### config.mk
export PLATFORM = asap7
export DESIGN_NAME = erasable_ram_sequencer
export DESIGN_NICKNAME = d
export VERILOG_FILES = /design/src/rtl/erasable_ram_sequencer.sv
export SDC_FILE = /design/constraint.sdc
export NUM_CORES = 1
export LEC_CHECK = 0
export BUFFER_PORTS_ARGS = -buffer_cell BUFx2_ASAP7_75t_R
export CAP_MARGIN = 20
export CELL_PAD_IN_SITES_DETAIL_PLACEMENT = 0
export CELL_PAD_IN_SITES_GLOBAL_PLACEMENT = 2
export CORE_MARGIN = 2.5
export CORE_UTILIZATION = 33
export CORNER = BC
export DETAILED_ROUTE_END_ITERATION = 8
export PLACE_DENSITY_LB_ADDON = 0.1
export SLEW_MARGIN = 20
export SYNTH_ARGS = -nofsm -noshare
export SYNTH_HDL_FRONTEND = slang
export SYNTH_SLANG_ARGS = --single-unit
### constraint.sdc
# times in ps, capacitances in fF
create_clock -name SIM_CLK -period 300 [get_ports SIM_CLK]
set_input_delay 45 -clock SIM_CLK [delete_from_list [all_inputs] [get_ports SIM_CLK]]
set_output_delay 45 -clock SIM_CLK [all_outputs]
set_load 1 [all_outputs]
### src/rtl/erasable_ram_sequencer.sv
// Two-requester round-robin sequencer driving an asynchronous SRAM through
// IDLE/SETUP/ACCESS/END phases with fully registered strobes and data.
module erasable_ram_sequencer #(
  parameter int unsigned WAIT_CYC = 2
) (
  input  logic        SIM_CLK,
  input  logic        SIM_RST,
  input  logic        a_req,
  input  logic        a_we,
  input  logic [10:0] a_addr,
  input  logic [15:0] a_wdata,
  input  logic [1:0]  a_be,
  output logic        a_ack,
  input  logic        b_req,
  input  logic        b_we,
  input  logic [10:0] b_addr,
  input  logic [15:0] b_wdata,
  input  logic [1:0]  b_be,
  output logic        b_ack,
  output logic [15:0] rdata,
  output logic        busy,
  output logic        E_,
  output logic        G_,
  output logic        W_,
  output logic        UB_,
  output logic        LB_,
  output logic [10:0] A,
  output logic [15:0] dq_out,
  output logic        dq_oe,
  input  logic [15:0] dq_in
);

  typedef enum logic [1:0] {StIdle, StSetup, StAccess, StEnd} state_e;

  state_e      state;
  logic [3:0]  cnt;
  logic        sel_b;
  logic        we_l;
  logic [1:0]  be_l;
  logic        last_b;
  logic        a_blank;
  logic        b_blank;

  logic        a_elig;
  logic        b_elig;
  logic        grant_a;
  logic        g_we;
  logic [10:0] g_addr;
  logic [15:0] g_wdata;
  logic [1:0]  g_be;

  // A requester is blanked for the IDLE cycle right after its own ack.
  always_comb begin
    a_elig  = a_req & ~a_blank;
    b_elig  = b_req & ~b_blank;
    grant_a = a_elig & (~b_elig | last_b);
    g_we    = grant_a ? a_we    : b_we;
    g_addr  = grant_a ? a_addr  : b_addr;
    g_wdata = grant_a ? a_wdata : b_wdata;
    g_be    = grant_a ? a_be    : b_be;
  end

  always_ff @(posedge SIM_CLK) begin
    if (SIM_RST) begin
      state   <= StIdle;
      cnt     <= 4'd0;
      sel_b   <= 1'b0;
      we_l    <= 1'b0;
      be_l    <= 2'b00;
      last_b  <= 1'b1;
      a_blank <= 1'b0;
      b_blank <= 1'b0;
      a_ack   <= 1'b0;
      b_ack   <= 1'b0;
      rdata   <= 16'd0;
      busy    <= 1'b0;
      E_      <= 1'b1;
      G_      <= 1'b1;
      W_      <= 1'b1;
      UB_     <= 1'b1;
      LB_     <= 1'b1;
      A       <= 11'd0;
      dq_out  <= 16'd0;
      dq_oe   <= 1'b0;
    end else begin
      a_blank <= a_ack;
      b_blank <= b_ack;
      unique case (state)
        StIdle: begin
          if (a_elig || b_elig) begin
            state  <= StSetup;
            busy   <= 1'b1;
            sel_b  <= ~grant_a;
            last_b <= ~grant_a;
            we_l   <= g_we;
            be_l   <= g_be;
            A      <= g_addr;
            E_     <= 1'b0;
            G_     <= 1'b1;
            W_     <= 1'b1;
            if (g_we) begin
              dq_oe  <= 1'b1;
              dq_out <= g_wdata;
              UB_    <= ~g_be[1];
              LB_    <= ~g_be[0];
            end else begin
              dq_oe  <= 1'b0;
              UB_    <= 1'b0;
              LB_    <= 1'b0;
            end
          end
        end
        StSetup: begin
          state <= StAccess;
          cnt   <= 4'd0;
          // A write with no byte enabled never pulses W_.
          if (we_l) W_ <= ~(|be_l);
          else      G_ <= 1'b0;
        end
        StAccess: begin
          if (cnt == 4'(WAIT_CYC - 1)) begin
            state <= StEnd;
            cnt   <= 4'd0;
            G_    <= 1'b1;
            W_    <= 1'b1;
            if (!we_l) rdata <= dq_in;
            if (sel_b) b_ack <= 1'b1;
            else       a_ack <= 1'b1;
          end else begin
            cnt <= cnt + 4'd1;
          end
        end
        StEnd: begin
          state <= StIdle;
          a_ack <= 1'b0;
          b_ack <= 1'b0;
          busy  <= 1'b0;
          E_    <= 1'b1;
          dq_oe <= 1'b0;
          UB_   <= 1'b1;
          LB_   <= 1'b1;
        end
        default: state <= StIdle;
      endcase
    end
  end

endmodule

### asap7_excerpts/config.mk
# Some lines of asap7/config.mk
# A value set with ?= is a default, which the design's own settings replace.
export DONT_USE_CELLS          = *x1p*_ASAP7* *xp*_ASAP7*
export DONT_USE_CELLS          += SDF* ICG*
export PLACE_DENSITY ?= 0.60
export MIN_ROUTING_LAYER       ?= M2
export MIN_CLK_ROUTING_LAYER   ?= M4
export MAX_ROUTING_LAYER       ?= M7
### asap7_excerpts/tech.lef
# Some lines of asap7/lef/asap7_tech_1x_201209.lef
LAYER M1
  TYPE ROUTING ;
  DIRECTION VERTICAL ;
  PITCH 0.036 ;
  WIDTH 0.018 ;
END M1
LAYER M2
  TYPE ROUTING ;
  DIRECTION HORIZONTAL ;
  WIDTH 0.018 ;
  PITCH 0.045 0.036 ;
END M2
LAYER M3
  TYPE ROUTING ;
  DIRECTION VERTICAL ;
  PITCH 0.036 ;
  WIDTH 0.018 ;
END M3
LAYER M4
  TYPE ROUTING ;
  DIRECTION HORIZONTAL ;
  PITCH 0.048 ;
  WIDTH 0.024 ;
END M4
LAYER M5
  TYPE ROUTING ;
  DIRECTION VERTICAL ;
  PITCH 0.048 ;
  WIDTH 0.024 ;
END M5
LAYER M6
  TYPE ROUTING ;
  DIRECTION HORIZONTAL ;
  PITCH 0.064 ;
  WIDTH 0.032 ;
END M6
LAYER M7
  TYPE ROUTING ;
  DIRECTION VERTICAL ;
  PITCH 0.064 ;
  WIDTH 0.032 ;
  TYPE ROUTING ;
  DIRECTION VERTICAL ;
END M7
# Some lines of asap7/lef/asap7sc7p5t_28_R_1x_220121a.lef
SITE asap7sc7p5t
  CLASS CORE ;
  SIZE 0.054 BY 0.270 ;
END asap7sc7p5t
### asap7_excerpts/setRC.tcl
# Some lines of asap7/setRC.tcl
# Resistance in kohm and capacitance in fF, per um of wire. Final timing uses extracted values instead.
set_layer_rc -layer M2 -resistance 4.62311E-02 -capacitance 1.84542E-01
set_layer_rc -layer M3 -resistance 3.63251E-02 -capacitance 1.53955E-01
set_layer_rc -layer M4 -resistance 2.03083E-02 -capacitance 1.89434E-01
set_layer_rc -layer M5 -resistance 1.93005E-02 -capacitance 1.71593E-01
set_layer_rc -layer M6 -resistance 1.18619E-02 -capacitance 1.76146E-01
set_layer_rc -layer M7 -resistance 1.25311E-02 -capacitance 1.47030E-01
set_wire_rc -signal -resistance 3.23151E-02 -capacitance 1.73323E-01
set_wire_rc -clock -resistance 5.13971E-02 -capacitance 1.44549E-01
### asap7_excerpts/cells.lib
/* Parts of the Liberty data used for synthesis and timing (excerpt, values as in the source).
   Cells: for some kinds of gate, the type with the most total area after synthesis of the first
   run. It also covers part of the worst setup path after synthesis of the first run. Delay tables
   are given for some arcs of that path, cut to the rows and columns near its slews and loads. Where
   several tables fit an arc's edges, the slowest sets its delay; tables that set no delay on this
   path are left out. All files have the units and conditions of the first. Everything else is left
   out. */
/* asap7/lib/NLDM/asap7sc7p5t_AO_RVT_FF_nldm_211120.lib.gz */
library (asap7sc7p5t_AO_RVT_FF_nldm_211120) {
  delay_model : table_lookup;
  capacitive_load_unit (1,ff);
  leakage_power_unit : "1pW";
  time_unit : "1ps";
  voltage_unit : "1V";
  nom_temperature : 0;
  nom_voltage : 0.77;
  operating_conditions (PVT_0P77V_0C) {
    process : 1;
    temperature : 0;
    voltage : 0.77;
  }
  lu_table_template (delay_template_7x7_x1) {
    variable_1 : input_net_transition;
    variable_2 : total_output_net_capacitance;
  }
  cell (AO21x1_ASAP7_75t_R) {
    area : 0.08748;
    leakage_power () {
      value : 82.0151;
    }
    pin (Y) {
      direction : output;
      function : "(A1 * A2) + (B)";
      timing () {
        related_pin : "A2";
        timing_sense : positive_unate;
        timing_type : combinational;
        cell_rise (delay_template_7x7_x1) {
          index_1 ("5, 10, 20");
          index_2 ("0.72, 1.44");
          values ( \
            "12.3905, 14.6609", \
            "13.773, 16.0403", \
            "15.9433, 18.2661" \
          );
        }
      }
    }
    pin (A1) {
      direction : input;
      capacitance : 0.620008;
      rise_capacitance : 0.620008;
      fall_capacitance : 0.611597;
    }
    pin (A2) {
      direction : input;
      capacitance : 0.634173;
      rise_capacitance : 0.634173;
      fall_capacitance : 0.634001;
    }
    pin (B) {
      direction : input;
      capacitance : 0.634463;
      rise_capacitance : 0.626818;
      fall_capacitance : 0.634463;
    }
  }
}
/* asap7/lib/NLDM/asap7sc7p5t_INVBUF_RVT_FF_nldm_220122.lib.gz */
library (asap7sc7p5t_INVBUF_RVT_FF_nldm_211120) {
  lu_table_template (delay_template_7x7_x1) {
    variable_1 : input_net_transition;
    variable_2 : total_output_net_capacitance;
  }
  cell (BUFx3_ASAP7_75t_R) {
    area : 0.08748;
    pin (Y) {
      direction : output;
      function : "A";
      timing () {
        related_pin : "A";
        timing_sense : positive_unate;
        timing_type : combinational;
        cell_rise (delay_template_7x7_x1) {
          index_1 ("5, 10, 20");
          index_2 ("5.76, 11.52, 23.04");
          values ( \
            "16.1685, 21.4832, 31.7658", \
            "17.6644, 22.9715, 33.2555", \
            "20.3944, 25.6585, 35.9459" \
          );
        }
      }
    }
    pin (A) {
      direction : input;
      capacitance : 0.693513;
      rise_capacitance : 0.693366;
      fall_capacitance : 0.693513;
    }
  }
  cell (INVx1_ASAP7_75t_R) {
    area : 0.04374;
    leakage_power () {
      value : 32.6162;
    }
    pin (Y) {
      direction : output;
      function : "!A";
    }
    pin (A) {
      direction : input;
      capacitance : 0.683716;
      rise_capacitance : 0.683678;
      fall_capacitance : 0.683716;
    }
  }
  cell (INVx4_ASAP7_75t_R) {
    area : 0.08748;
    pin (Y) {
      direction : output;
      function : "!A";
      timing () {
        related_pin : "A";
        timing_sense : negative_unate;
        timing_type : combinational;
        cell_rise (delay_template_7x7_x1) {
          index_1 ("20, 40");
          index_2 ("5.76, 11.52, 23.04");
          values ( \
            "11.3592, 15.9754, 23.7326", \
            "15.041, 21.2557, 30.6438" \
          );
        }
      }
    }
    pin (A) {
      direction : input;
      capacitance : 2.5933;
      rise_capacitance : 2.5933;
      fall_capacitance : 2.58961;
    }
  }
}
/* asap7/lib/NLDM/asap7sc7p5t_OA_RVT_FF_nldm_211120.lib.gz */
library (asap7sc7p5t_OA_RVT_FF_nldm_211120) {
  lu_table_template (delay_template_7x7_x1) {
    variable_1 : input_net_transition;
    variable_2 : total_output_net_capacitance;
  }
  cell (OA211x2_ASAP7_75t_R) {
    area : 0.11664;
    leakage_power () {
      value : 109.87;
    }
    pin (Y) {
      direction : output;
      function : "(A1 * B * C) + (A2 * B * C)";
      timing () {
        related_pin : "B";
        timing_sense : positive_unate;
        timing_type : combinational;
        when : "(A1 * !A2 * C)";
        cell_rise (delay_template_7x7_x1) {
          index_1 ("5, 10, 20");
          index_2 ("1.44, 2.88");
          values ( \
            "19.9853, 22.859", \
            "21.0047, 23.8775", \
            "23.1398, 26.0131" \
          );
        }
      }
    }
    pin (A1) {
      direction : input;
      capacitance : 0.541166;
      rise_capacitance : 0.536639;
      fall_capacitance : 0.541166;
    }
    pin (A2) {
      direction : input;
      capacitance : 0.570419;
      rise_capacitance : 0.570067;
      fall_capacitance : 0.570419;
    }
    pin (B) {
      direction : input;
      capacitance : 0.437017;
      rise_capacitance : 0.437017;
      fall_capacitance : 0.430291;
    }
    pin (C) {
      direction : input;
      capacitance : 0.447261;
      rise_capacitance : 0.447261;
      fall_capacitance : 0.439142;
    }
  }
}
/* asap7/lib/NLDM/asap7sc7p5t_SIMPLE_RVT_FF_nldm_211120.lib.gz */
library (asap7sc7p5t_SIMPLE_RVT_FF_nldm_250407) {
  lu_table_template (delay_template_7x7) {
    variable_1 : input_net_transition;
    variable_2 : total_output_net_capacitance;
  }
  cell (AND3x1_ASAP7_75t_R) {
    area : 0.08748;
    pin (Y) {
      direction : output;
      function : "(A * B * C)";
      timing () {
        related_pin : "C";
        timing_sense : positive_unate;
        timing_type : combinational;
        cell_rise (delay_template_7x7) {
          index_1 ("10, 20");
          index_2 ("0.72, 1.44");
          values ( \
            "17.804, 20.4043", \
            "19.0026, 21.6116" \
          );
        }
      }
    }
    pin (A) {
      direction : input;
      capacitance : 0.653322;
      rise_capacitance : 0.652422;
      fall_capacitance : 0.653322;
    }
    pin (B) {
      direction : input;
      capacitance : 0.612447;
      rise_capacitance : 0.612447;
      fall_capacitance : 0.601276;
    }
    pin (C) {
      direction : input;
      capacitance : 0.645417;
      rise_capacitance : 0.645417;
      fall_capacitance : 0.633478;
    }
  }
}
/* asap7/lib/NLDM/asap7sc7p5t_SEQ_RVT_FF_nldm_220123.lib */
library (asap7sc7p5t_SEQ_RVT_FF_nldm_220123) {
  lu_table_template (delay_template_7x7) {
    variable_1 : input_net_transition;
    variable_2 : total_output_net_capacitance;
  }
  cell (DFFHQNx1_ASAP7_75t_R) {
    area : 0.2916;
    leakage_power () {
      value : 150.698;
    }
    pin (QN) {
      direction : output;
      function : "IQN";
      timing () {
        related_pin : "CLK";
        timing_sense : non_unate;
        timing_type : rising_edge;
        cell_fall (delay_template_7x7) {
          index_1 ("5, 10, 20");
          index_2 ("5.76, 11.52");
          values ( \
            "50.4255, 65.2031", \
            "51.954, 66.7169", \
            "54.6668, 69.46" \
          );
        }
      }
    }
    pin (CLK) {
      direction : input;
      capacitance : 0.52201;
      rise_capacitance : 0.517449;
      fall_capacitance : 0.52201;
    }
    pin (D) {
      direction : input;
      capacitance : 0.62135;
      rise_capacitance : 0.62135;
      fall_capacitance : 0.619256;
    }
    ff (IQN,IQNN) {
      clocked_on : "CLK";
      next_state : "!D";
    }
  }
}
== Cells and area after synthesis of the first run, for the excerpt's cell types ==
{| class="wikitable"
|+ Cells by type
! library cell !! number !! total area (um^2)
|-
| DFFHQNx1 || 65 || 18.954
|-
| AO21x1 || 48 || 4.199
|-
| INVx1 || 91 || 3.980
|-
| OA211x2 || 32 || 3.732
|-
| AND3x1 || 18 || 1.575
|-
| BUFx3 || 7 || 0.612
|-
| INVx4 || 1 || 0.087
|-
| other types (17) || 141 || 15.411
|-
| all cells || 403 || 48.551
|}

== Worst setup path after synthesis of the first run, arc by arc ==
Ideal clock, no wire load.

* Kind: reg-to-reg
* Launch clock arrival: 0.0 ps

{| class="wikitable"
|+ Arc by arc
! library cell !! pins !! edge in and out !! input slew (ps) !! load (fF) !! cell delay (ps) !! output arrival (ps)
|-
| DFFHQNx1 || CLK -> QN || rise -> fall || 0.0 || 6.00 || 49.5 || 49.5
|-
| INVx4 || A -> Y || fall -> rise || 39.3 || 6.58 || 15.8 || 65.3
|-
| AND3x1 || C -> Y || rise -> rise || 19.4 || 0.69 || 18.8 || 84.1
|-
| BUFx3 || A -> Y || rise -> rise || 9.3 || 6.72 || 18.4 || 102.5
|-
| BUFx3 || A -> Y || rise -> rise || 16.5 || 6.34 || 20.0 || 122.4
|-
| AO21x1 || A2 -> Y || rise -> rise || 15.9 || 0.44 || 14.2 || 136.6
|-
| OA211x2 || B -> Y || rise -> rise || 6.5 || 0.62 || 18.7 || 155.3
|}

* Data arrival time: 155.3 ps
* Data required time: 284.8 ps
* Setup slack: 129.5 ps

==> reports/results.ini, run 1 <==
[critical_path]
cp_common_cell=OAI21x1
start_kind=flop
slowest_delay_ps=71
path_cells=NAND2x1 -> AOI21x1 -> OAI21x1 -> OAI21x1
path_class=flop to flop
worst-path-buf-inv=0
critical_path_arrival_ps=267
crit_family=compound AO/OA/AOI/OAI gates
required_ps=333
path_max_fanout=20
critPathCaptureType=flop
reg2reg_slack_ps=66
slowest_stage=OAI21x1

[route]
first_iter_violations=77
vias=3757
wl_per_cell_um=2.19
dr.pass1.iters=4
wl_um=1340
drtAntennaViolNets=0
via_per_inst=6.13
drc_errors=0

[final_layout]
final_cell_mix=BUFx2, INVx1, DFFHQNx1
syn_to_final_growth_pct=24.1
post-route-util_pct=42.1
nets=600
final_common_cell=BUFx2
drive_above_1_share_pct=41.3
antenna_cells=0

[place]
dp_slack_ps=67.5
post-dp-hpwl_um=1050
place_congestion=0.533
io_buffers=131

[clock_tree]
tritoncts=built
cts-hold-fix-buffers=0
cts_resized=0
cts_buffers=9
cts_sinks=65
ctsRootBufferMaster=BUFx4
cts_max_path_buffers=2
clkLatencyLatePin_ps=46
cts.clk_slew.worst_paths_ps=16
cts_setup_buffers=0
htree_num_levels=3

[floorplanning]
start_util_pct=33.9
die-area_sq_um=293
pin_count=132
core_sq_um=143
die_h_um=17.1
std_cell_rows=44
die_x_um=17.1

[power]
p_comb_share_pct=24.8
p_leak_uw=0.0357
seq_power_share_pct=46.4
p_switching_uw=248
internal_power_uw=602
sw_frac_of_total_pct=29.1
finalPower_uw=850
p_per_area_nw_per_um2=14100
clockPowerShare_pct=28.8
ir_drop_v=0.00265

[synthesis]
synth_area_leader_cell=DFFHQNx1
yosysWarnings=1
synth_seq_cells=65
synth.yosys.seq_area_share_pct=39.0
synth_cells=403
synth.area.top_cells=DFFHQNx1, AO21x1, INVx1
syn-num-nets=483
synth_top_area_share_pct=39.0
avgSynthCellArea_sq_um=0.120
yosysUniqueCellTypes=24
syn_area_sq_um=48.6

[hold_path]
min_path_type=input pin to flop

[status]
outcome=finished clean

[global_route]
grt_first_pass_wirelength_um=2020
overflow=0
grt_pass1_vias=3698
grt_max_degree=35
grt_util_all_layers_pct=5.46

[timing]
finalCritPeriodShare_pct=78.1
skew_ps=2.56
max_freq_mhz=4270
rsz0062_at_grt=false
worst_slack_ps=65.7
relSlewSlack_pct=50.8
tightest_slew_ps=158
slew_viol_final=0
hold_ws_ps=17.7
setup_viol=0
hold_viol_final=0
setup_tns_ps=0
post-route-min-period_ps=234

[run]
max_cap_violations=0

-- layer usage --
metal | global-route usage (%) | up-vias | routed length, um
M1 | - | 1579 | -
M2 | 10.9 | 1900 | 536
M3 | 8.84 | 198 | 514
M4 | 3.75 | 78 | 170
M5 | 3.71 | 2 | 120
M6 | 0 | 0 | 0
M7 | 0 | - | 0
-- logic make-up after synthesis --
group	synth area share (%)
buf+inv	13.7
compound gates	28.8
simple gates	18.4
flops	39.0
-- metrics by stage --
stage               area, sq um  instances
floorplan                  48.6        403
global placement           58.5        597
detailed placement         58.5        597
CTS                        60.2        613
global route               60.2        613
finish                     60.2        613
-- power groups by stage --
stage / Combinational [uW] / Sequential, uW / Clock (uW)
final: 211 / 394 / 245
after global routing: 225 / 396 / 262
after CTS: 215 / 395 / 250
after detailed placement: 214 / 406 / 0
after global placement: 214 / 406 / 0
after floorplan: 160 / 402 / 0
-- synthesized netlist by cell type, drive strengths merged --
library cell,instances
AOI221,16
OA21,9
AND2,21
NAND3,1
AND3,18
NOR2,6
DFFHQN,65
OA211,32
NAND2,23
BUF,30
OR3,7
INV,92
AOI21,7
OR4,2
AO22,1
OAI21,4
AOI211,1
AND4,18
AO221,2
AO21,48
-- registers in the layout (all words and copies together) (netlist names), 2 cells and up --
register  count
state         2
be_l          2
rdata        16
cnt           4
A            11
dq_out       16
-- worst paths after layout --
kind	start	endpoint	depth (start not counted)
worst max-delay path	state[0]	LB_	4
worst min-delay path	dq_in[6]	rdata[6]	2
worst max register to register	state[0]	LB_	4
worst min register to register	b_ack	b_blank	1
-- final cells by class --
| class | count | area [sq um] |
|---|---|---|
| tap | 88 | 2.57 |
| fill | 814 | 82.8 |
| inverter | 92 | 4.07 |
| timing repair buffer | 136 | 9.99 |
| multi-input combinational | 216 | 22.9 |
| clock inverter | 1 | 0.0729 |
| sequential | 65 | 19.0 |
| clock buffer | 15 | 1.65 |
Power figures use the tool's default switching activity.
==> run 2, diff against run 1 <==
ABC_AREA = 1   (was unset)
CORE_UTILIZATION = 31   (was 33)
clock period = 240 ps   (was 300 ps; I/O delays follow)
==> reports/results.ini, run 2 <==
[final_layout]
final_cell_mix=BUFx2, INVx1, DFFHQNx1  ; unchanged
nets=638  ; was 600
drive_above_1_share_pct=36.2  ; was 41.3%
top_regs=dq_out: 16 flops, rdata: 16 flops, A: 11 flops  ; unchanged
final_common_cell=BUFx2  ; unchanged
design_area_sq_um=63.8  ; was 60.2 sq um
finalNonFillerCells=653  ; was 613
syn_to_final_growth_pct=30.4  ; was 24.1%
antenna_cells=0  ; unchanged
post-route-util_pct=42.1  ; about the same

[critical_path]
start_kind=flop  ; unchanged
critical_path_arrival_ps=230  ; was 267 ps
critPathCaptureType=flop  ; unchanged
path_max_fanout=10  ; was 20
path_class=flop to flop  ; unchanged
required_ps=274  ; was 333 ps

[synthesis]
yosysUniqueCellTypes=20  ; was 24
synth.yosys.seq_area_share_pct=38.7  ; was 39.0%
async_reset_ff_share_pct=0  ; unchanged
yosysWarnings=1  ; unchanged
synth_seq_cells=65  ; unchanged
synth_most_common_cell=INVx1  ; unchanged
synth-main-ff-cell=DFFHQNx1  ; unchanged
synth_cells=413  ; was 403
syn_area_sq_um=48.9  ; was 48.6 sq um
yosys-top-cells-count=INVx1, DFFHQNx1, NAND2x1  ; was INVx1, DFFHQNx1, AO21x1
avgSynthCellArea_sq_um=0.118  ; was 0.120 sq um
syn-num-nets=493  ; was 483
synth.area.top_cells=DFFHQNx1, AOI21x1, OAI21x1  ; was DFFHQNx1, AO21x1, INVx1
synth_top_area_share_pct=38.7  ; was 39.0%
synth_area_leader_cell=DFFHQNx1  ; unchanged

[global_route]
grt_first_pass_wirelength_um=1930  ; was 2020 um
grt_max_degree=33  ; was 35
grt_pass1_vias=3601  ; was 3698
overflow=0  ; unchanged
grt_util_all_layers_pct=5.13  ; was 5.46%

[clock_tree]
htree_num_levels=3  ; unchanged
cts.clk_slew.worst_paths_ps=17  ; was 16 ps
cts_buffers=9  ; unchanged
cts_setup_buffers=0  ; unchanged
ctsRootBufferMaster=BUFx4  ; unchanged
cts_max_path_buffers=2  ; unchanged
clkLatencyLatePin_ps=47  ; was 46 ps
cts_resized=0  ; unchanged
cts-hold-fix-buffers=7  ; was 0
cts_sinks=65  ; unchanged
tritoncts=built  ; unchanged

[floorplanning]
die-area_sq_um=308  ; was 293 sq um
die_h_um=17.6  ; was 17.1 um
pin_count=132  ; unchanged
start_util_pct=32.3  ; was 33.9%
std_cell_rows=45  ; was 44
core_sq_um=152  ; was 143 sq um
die_x_um=17.6  ; was 17.1 um

[route]
wl_per_cell_um=1.96  ; was 2.19 um
via_per_inst=5.57  ; was 6.13
drc_errors=0  ; unchanged
vias=3639  ; was 3757
first_iter_violations=35  ; was 77
wl_um=1280  ; was 1340 um
dr.pass1.iters=4  ; unchanged
drtAntennaViolNets=0  ; unchanged

[place]
dp_cells=621  ; was 597
placed_area_sq_um=60.3  ; was 58.5 sq um
place_congestion=0.529  ; was 0.533
io_buffers=131  ; unchanged
post-dp-hpwl_um=1060  ; was 1050 um

[timing]
hold_viol_final=0  ; unchanged
skew_ps=2.70  ; was 2.56 ps
max_freq_mhz=5130  ; was 4270 MHz
finalCritPeriodShare_pct=81.3  ; was 78.1%
slew_viol_final=0  ; unchanged
rsz0062_at_grt=false  ; unchanged
tightest_slew_ps=85.4  ; was 158 ps
post-route-min-period_ps=195  ; was 234 ps
setup_viol=0  ; unchanged
setup_tns_ps=0  ; unchanged
relSlewSlack_pct=73.3  ; was 50.8%

[power]
p_leak_uw=0.0371  ; was 0.0357 uW
p_per_area_nw_per_um2=20200  ; was 14100 nW/um^2
ir_drop_v=0.00395  ; was 0.00265 V

[status]
outcome=finished clean  ; unchanged

[hold_path]
min_path_type=input pin to flop  ; unchanged

[run]
max_cap_violations=0  ; unchanged

-- run 2: cell types whose count changed in the layout (fill, tap and decap cells not counted), sizes merged, moves of 6 or more --
cell,change
OAI21,+45
AOI21,+43
OA211,-31
AND4,-18
OA21,+11
AND3,-13
AO21,-21
NOR2,+6
AOI221,-16
AND2,-16
OR3,-7
BUF,+19
NAND2,+35
-- run 2: report_power, final --
part           leakage (uW)  internal [uW]  switching, uW
registers            0.0105            479           22.8
clock network       0.00205            237            169
logic                0.0246            157            222
total                0.0371            874            415
-- run 2: area by class of cell --
cell class	instances	area (sq um)
Timing Repair Buffer	158	11.7
Inverter	91	3.99
Sequential cell	65	19.0
Multi-Input combinational cell	233	24.1
Clock buffer	12	2.03
Clock inverter	4	0.321
Fill cell	824	87.8
Tap cell	90	2.62
-- run 2: cells by family after synthesis --
group | share of synthesized area (%)
AOI/OAI and AO/OA | 33.3
and+or+nand+nor | 16.0
DFF | 38.7
buffers and inverters | 11.9
-- run 2: critical path, stage by stage, from the launching register on --
cell,delay (ps)
DFFHQNx1,53
NAND2x1,26
AOI21x1,18
INVx1,29
BUFx3,30
NAND2x1,11
AOI21x1,9
-- run 2: stage by stage --
step / hold slack (ps) / worst slack, ps / total power (uW)
floorplan: 36.0 / 55.4 / 798
global placement: 36.5 / 45.6 / 897
detailed placement: 37.0 / 43.6 / 898
CTS: 0.0519 / 43.7 / 1300
global route: 1.89 / 35.5 / 1340
finish: 4.65 / 44.9 / 1290
-- run 2: worst paths after layout --
path / end / cells past startpoint / start / slack [ps]
max reg2reg: A[6] / 6 / state[0] / 45
min reg2reg: a_blank / 1 / a_ack / 37
min: be_l[0] / 3 / a_be[0] / 5
max: A[6] / 6 / state[0] / 45
-- run 2: layer usage --
metal	vias up	track usage (%)	routed length [um]
M7	-	0	0
M6	0	0	0
M5	0	3.34	134
M4	88	4.31	189
M3	183	8.60	505
M2	1789	9.40	450
M1	1579	-	-
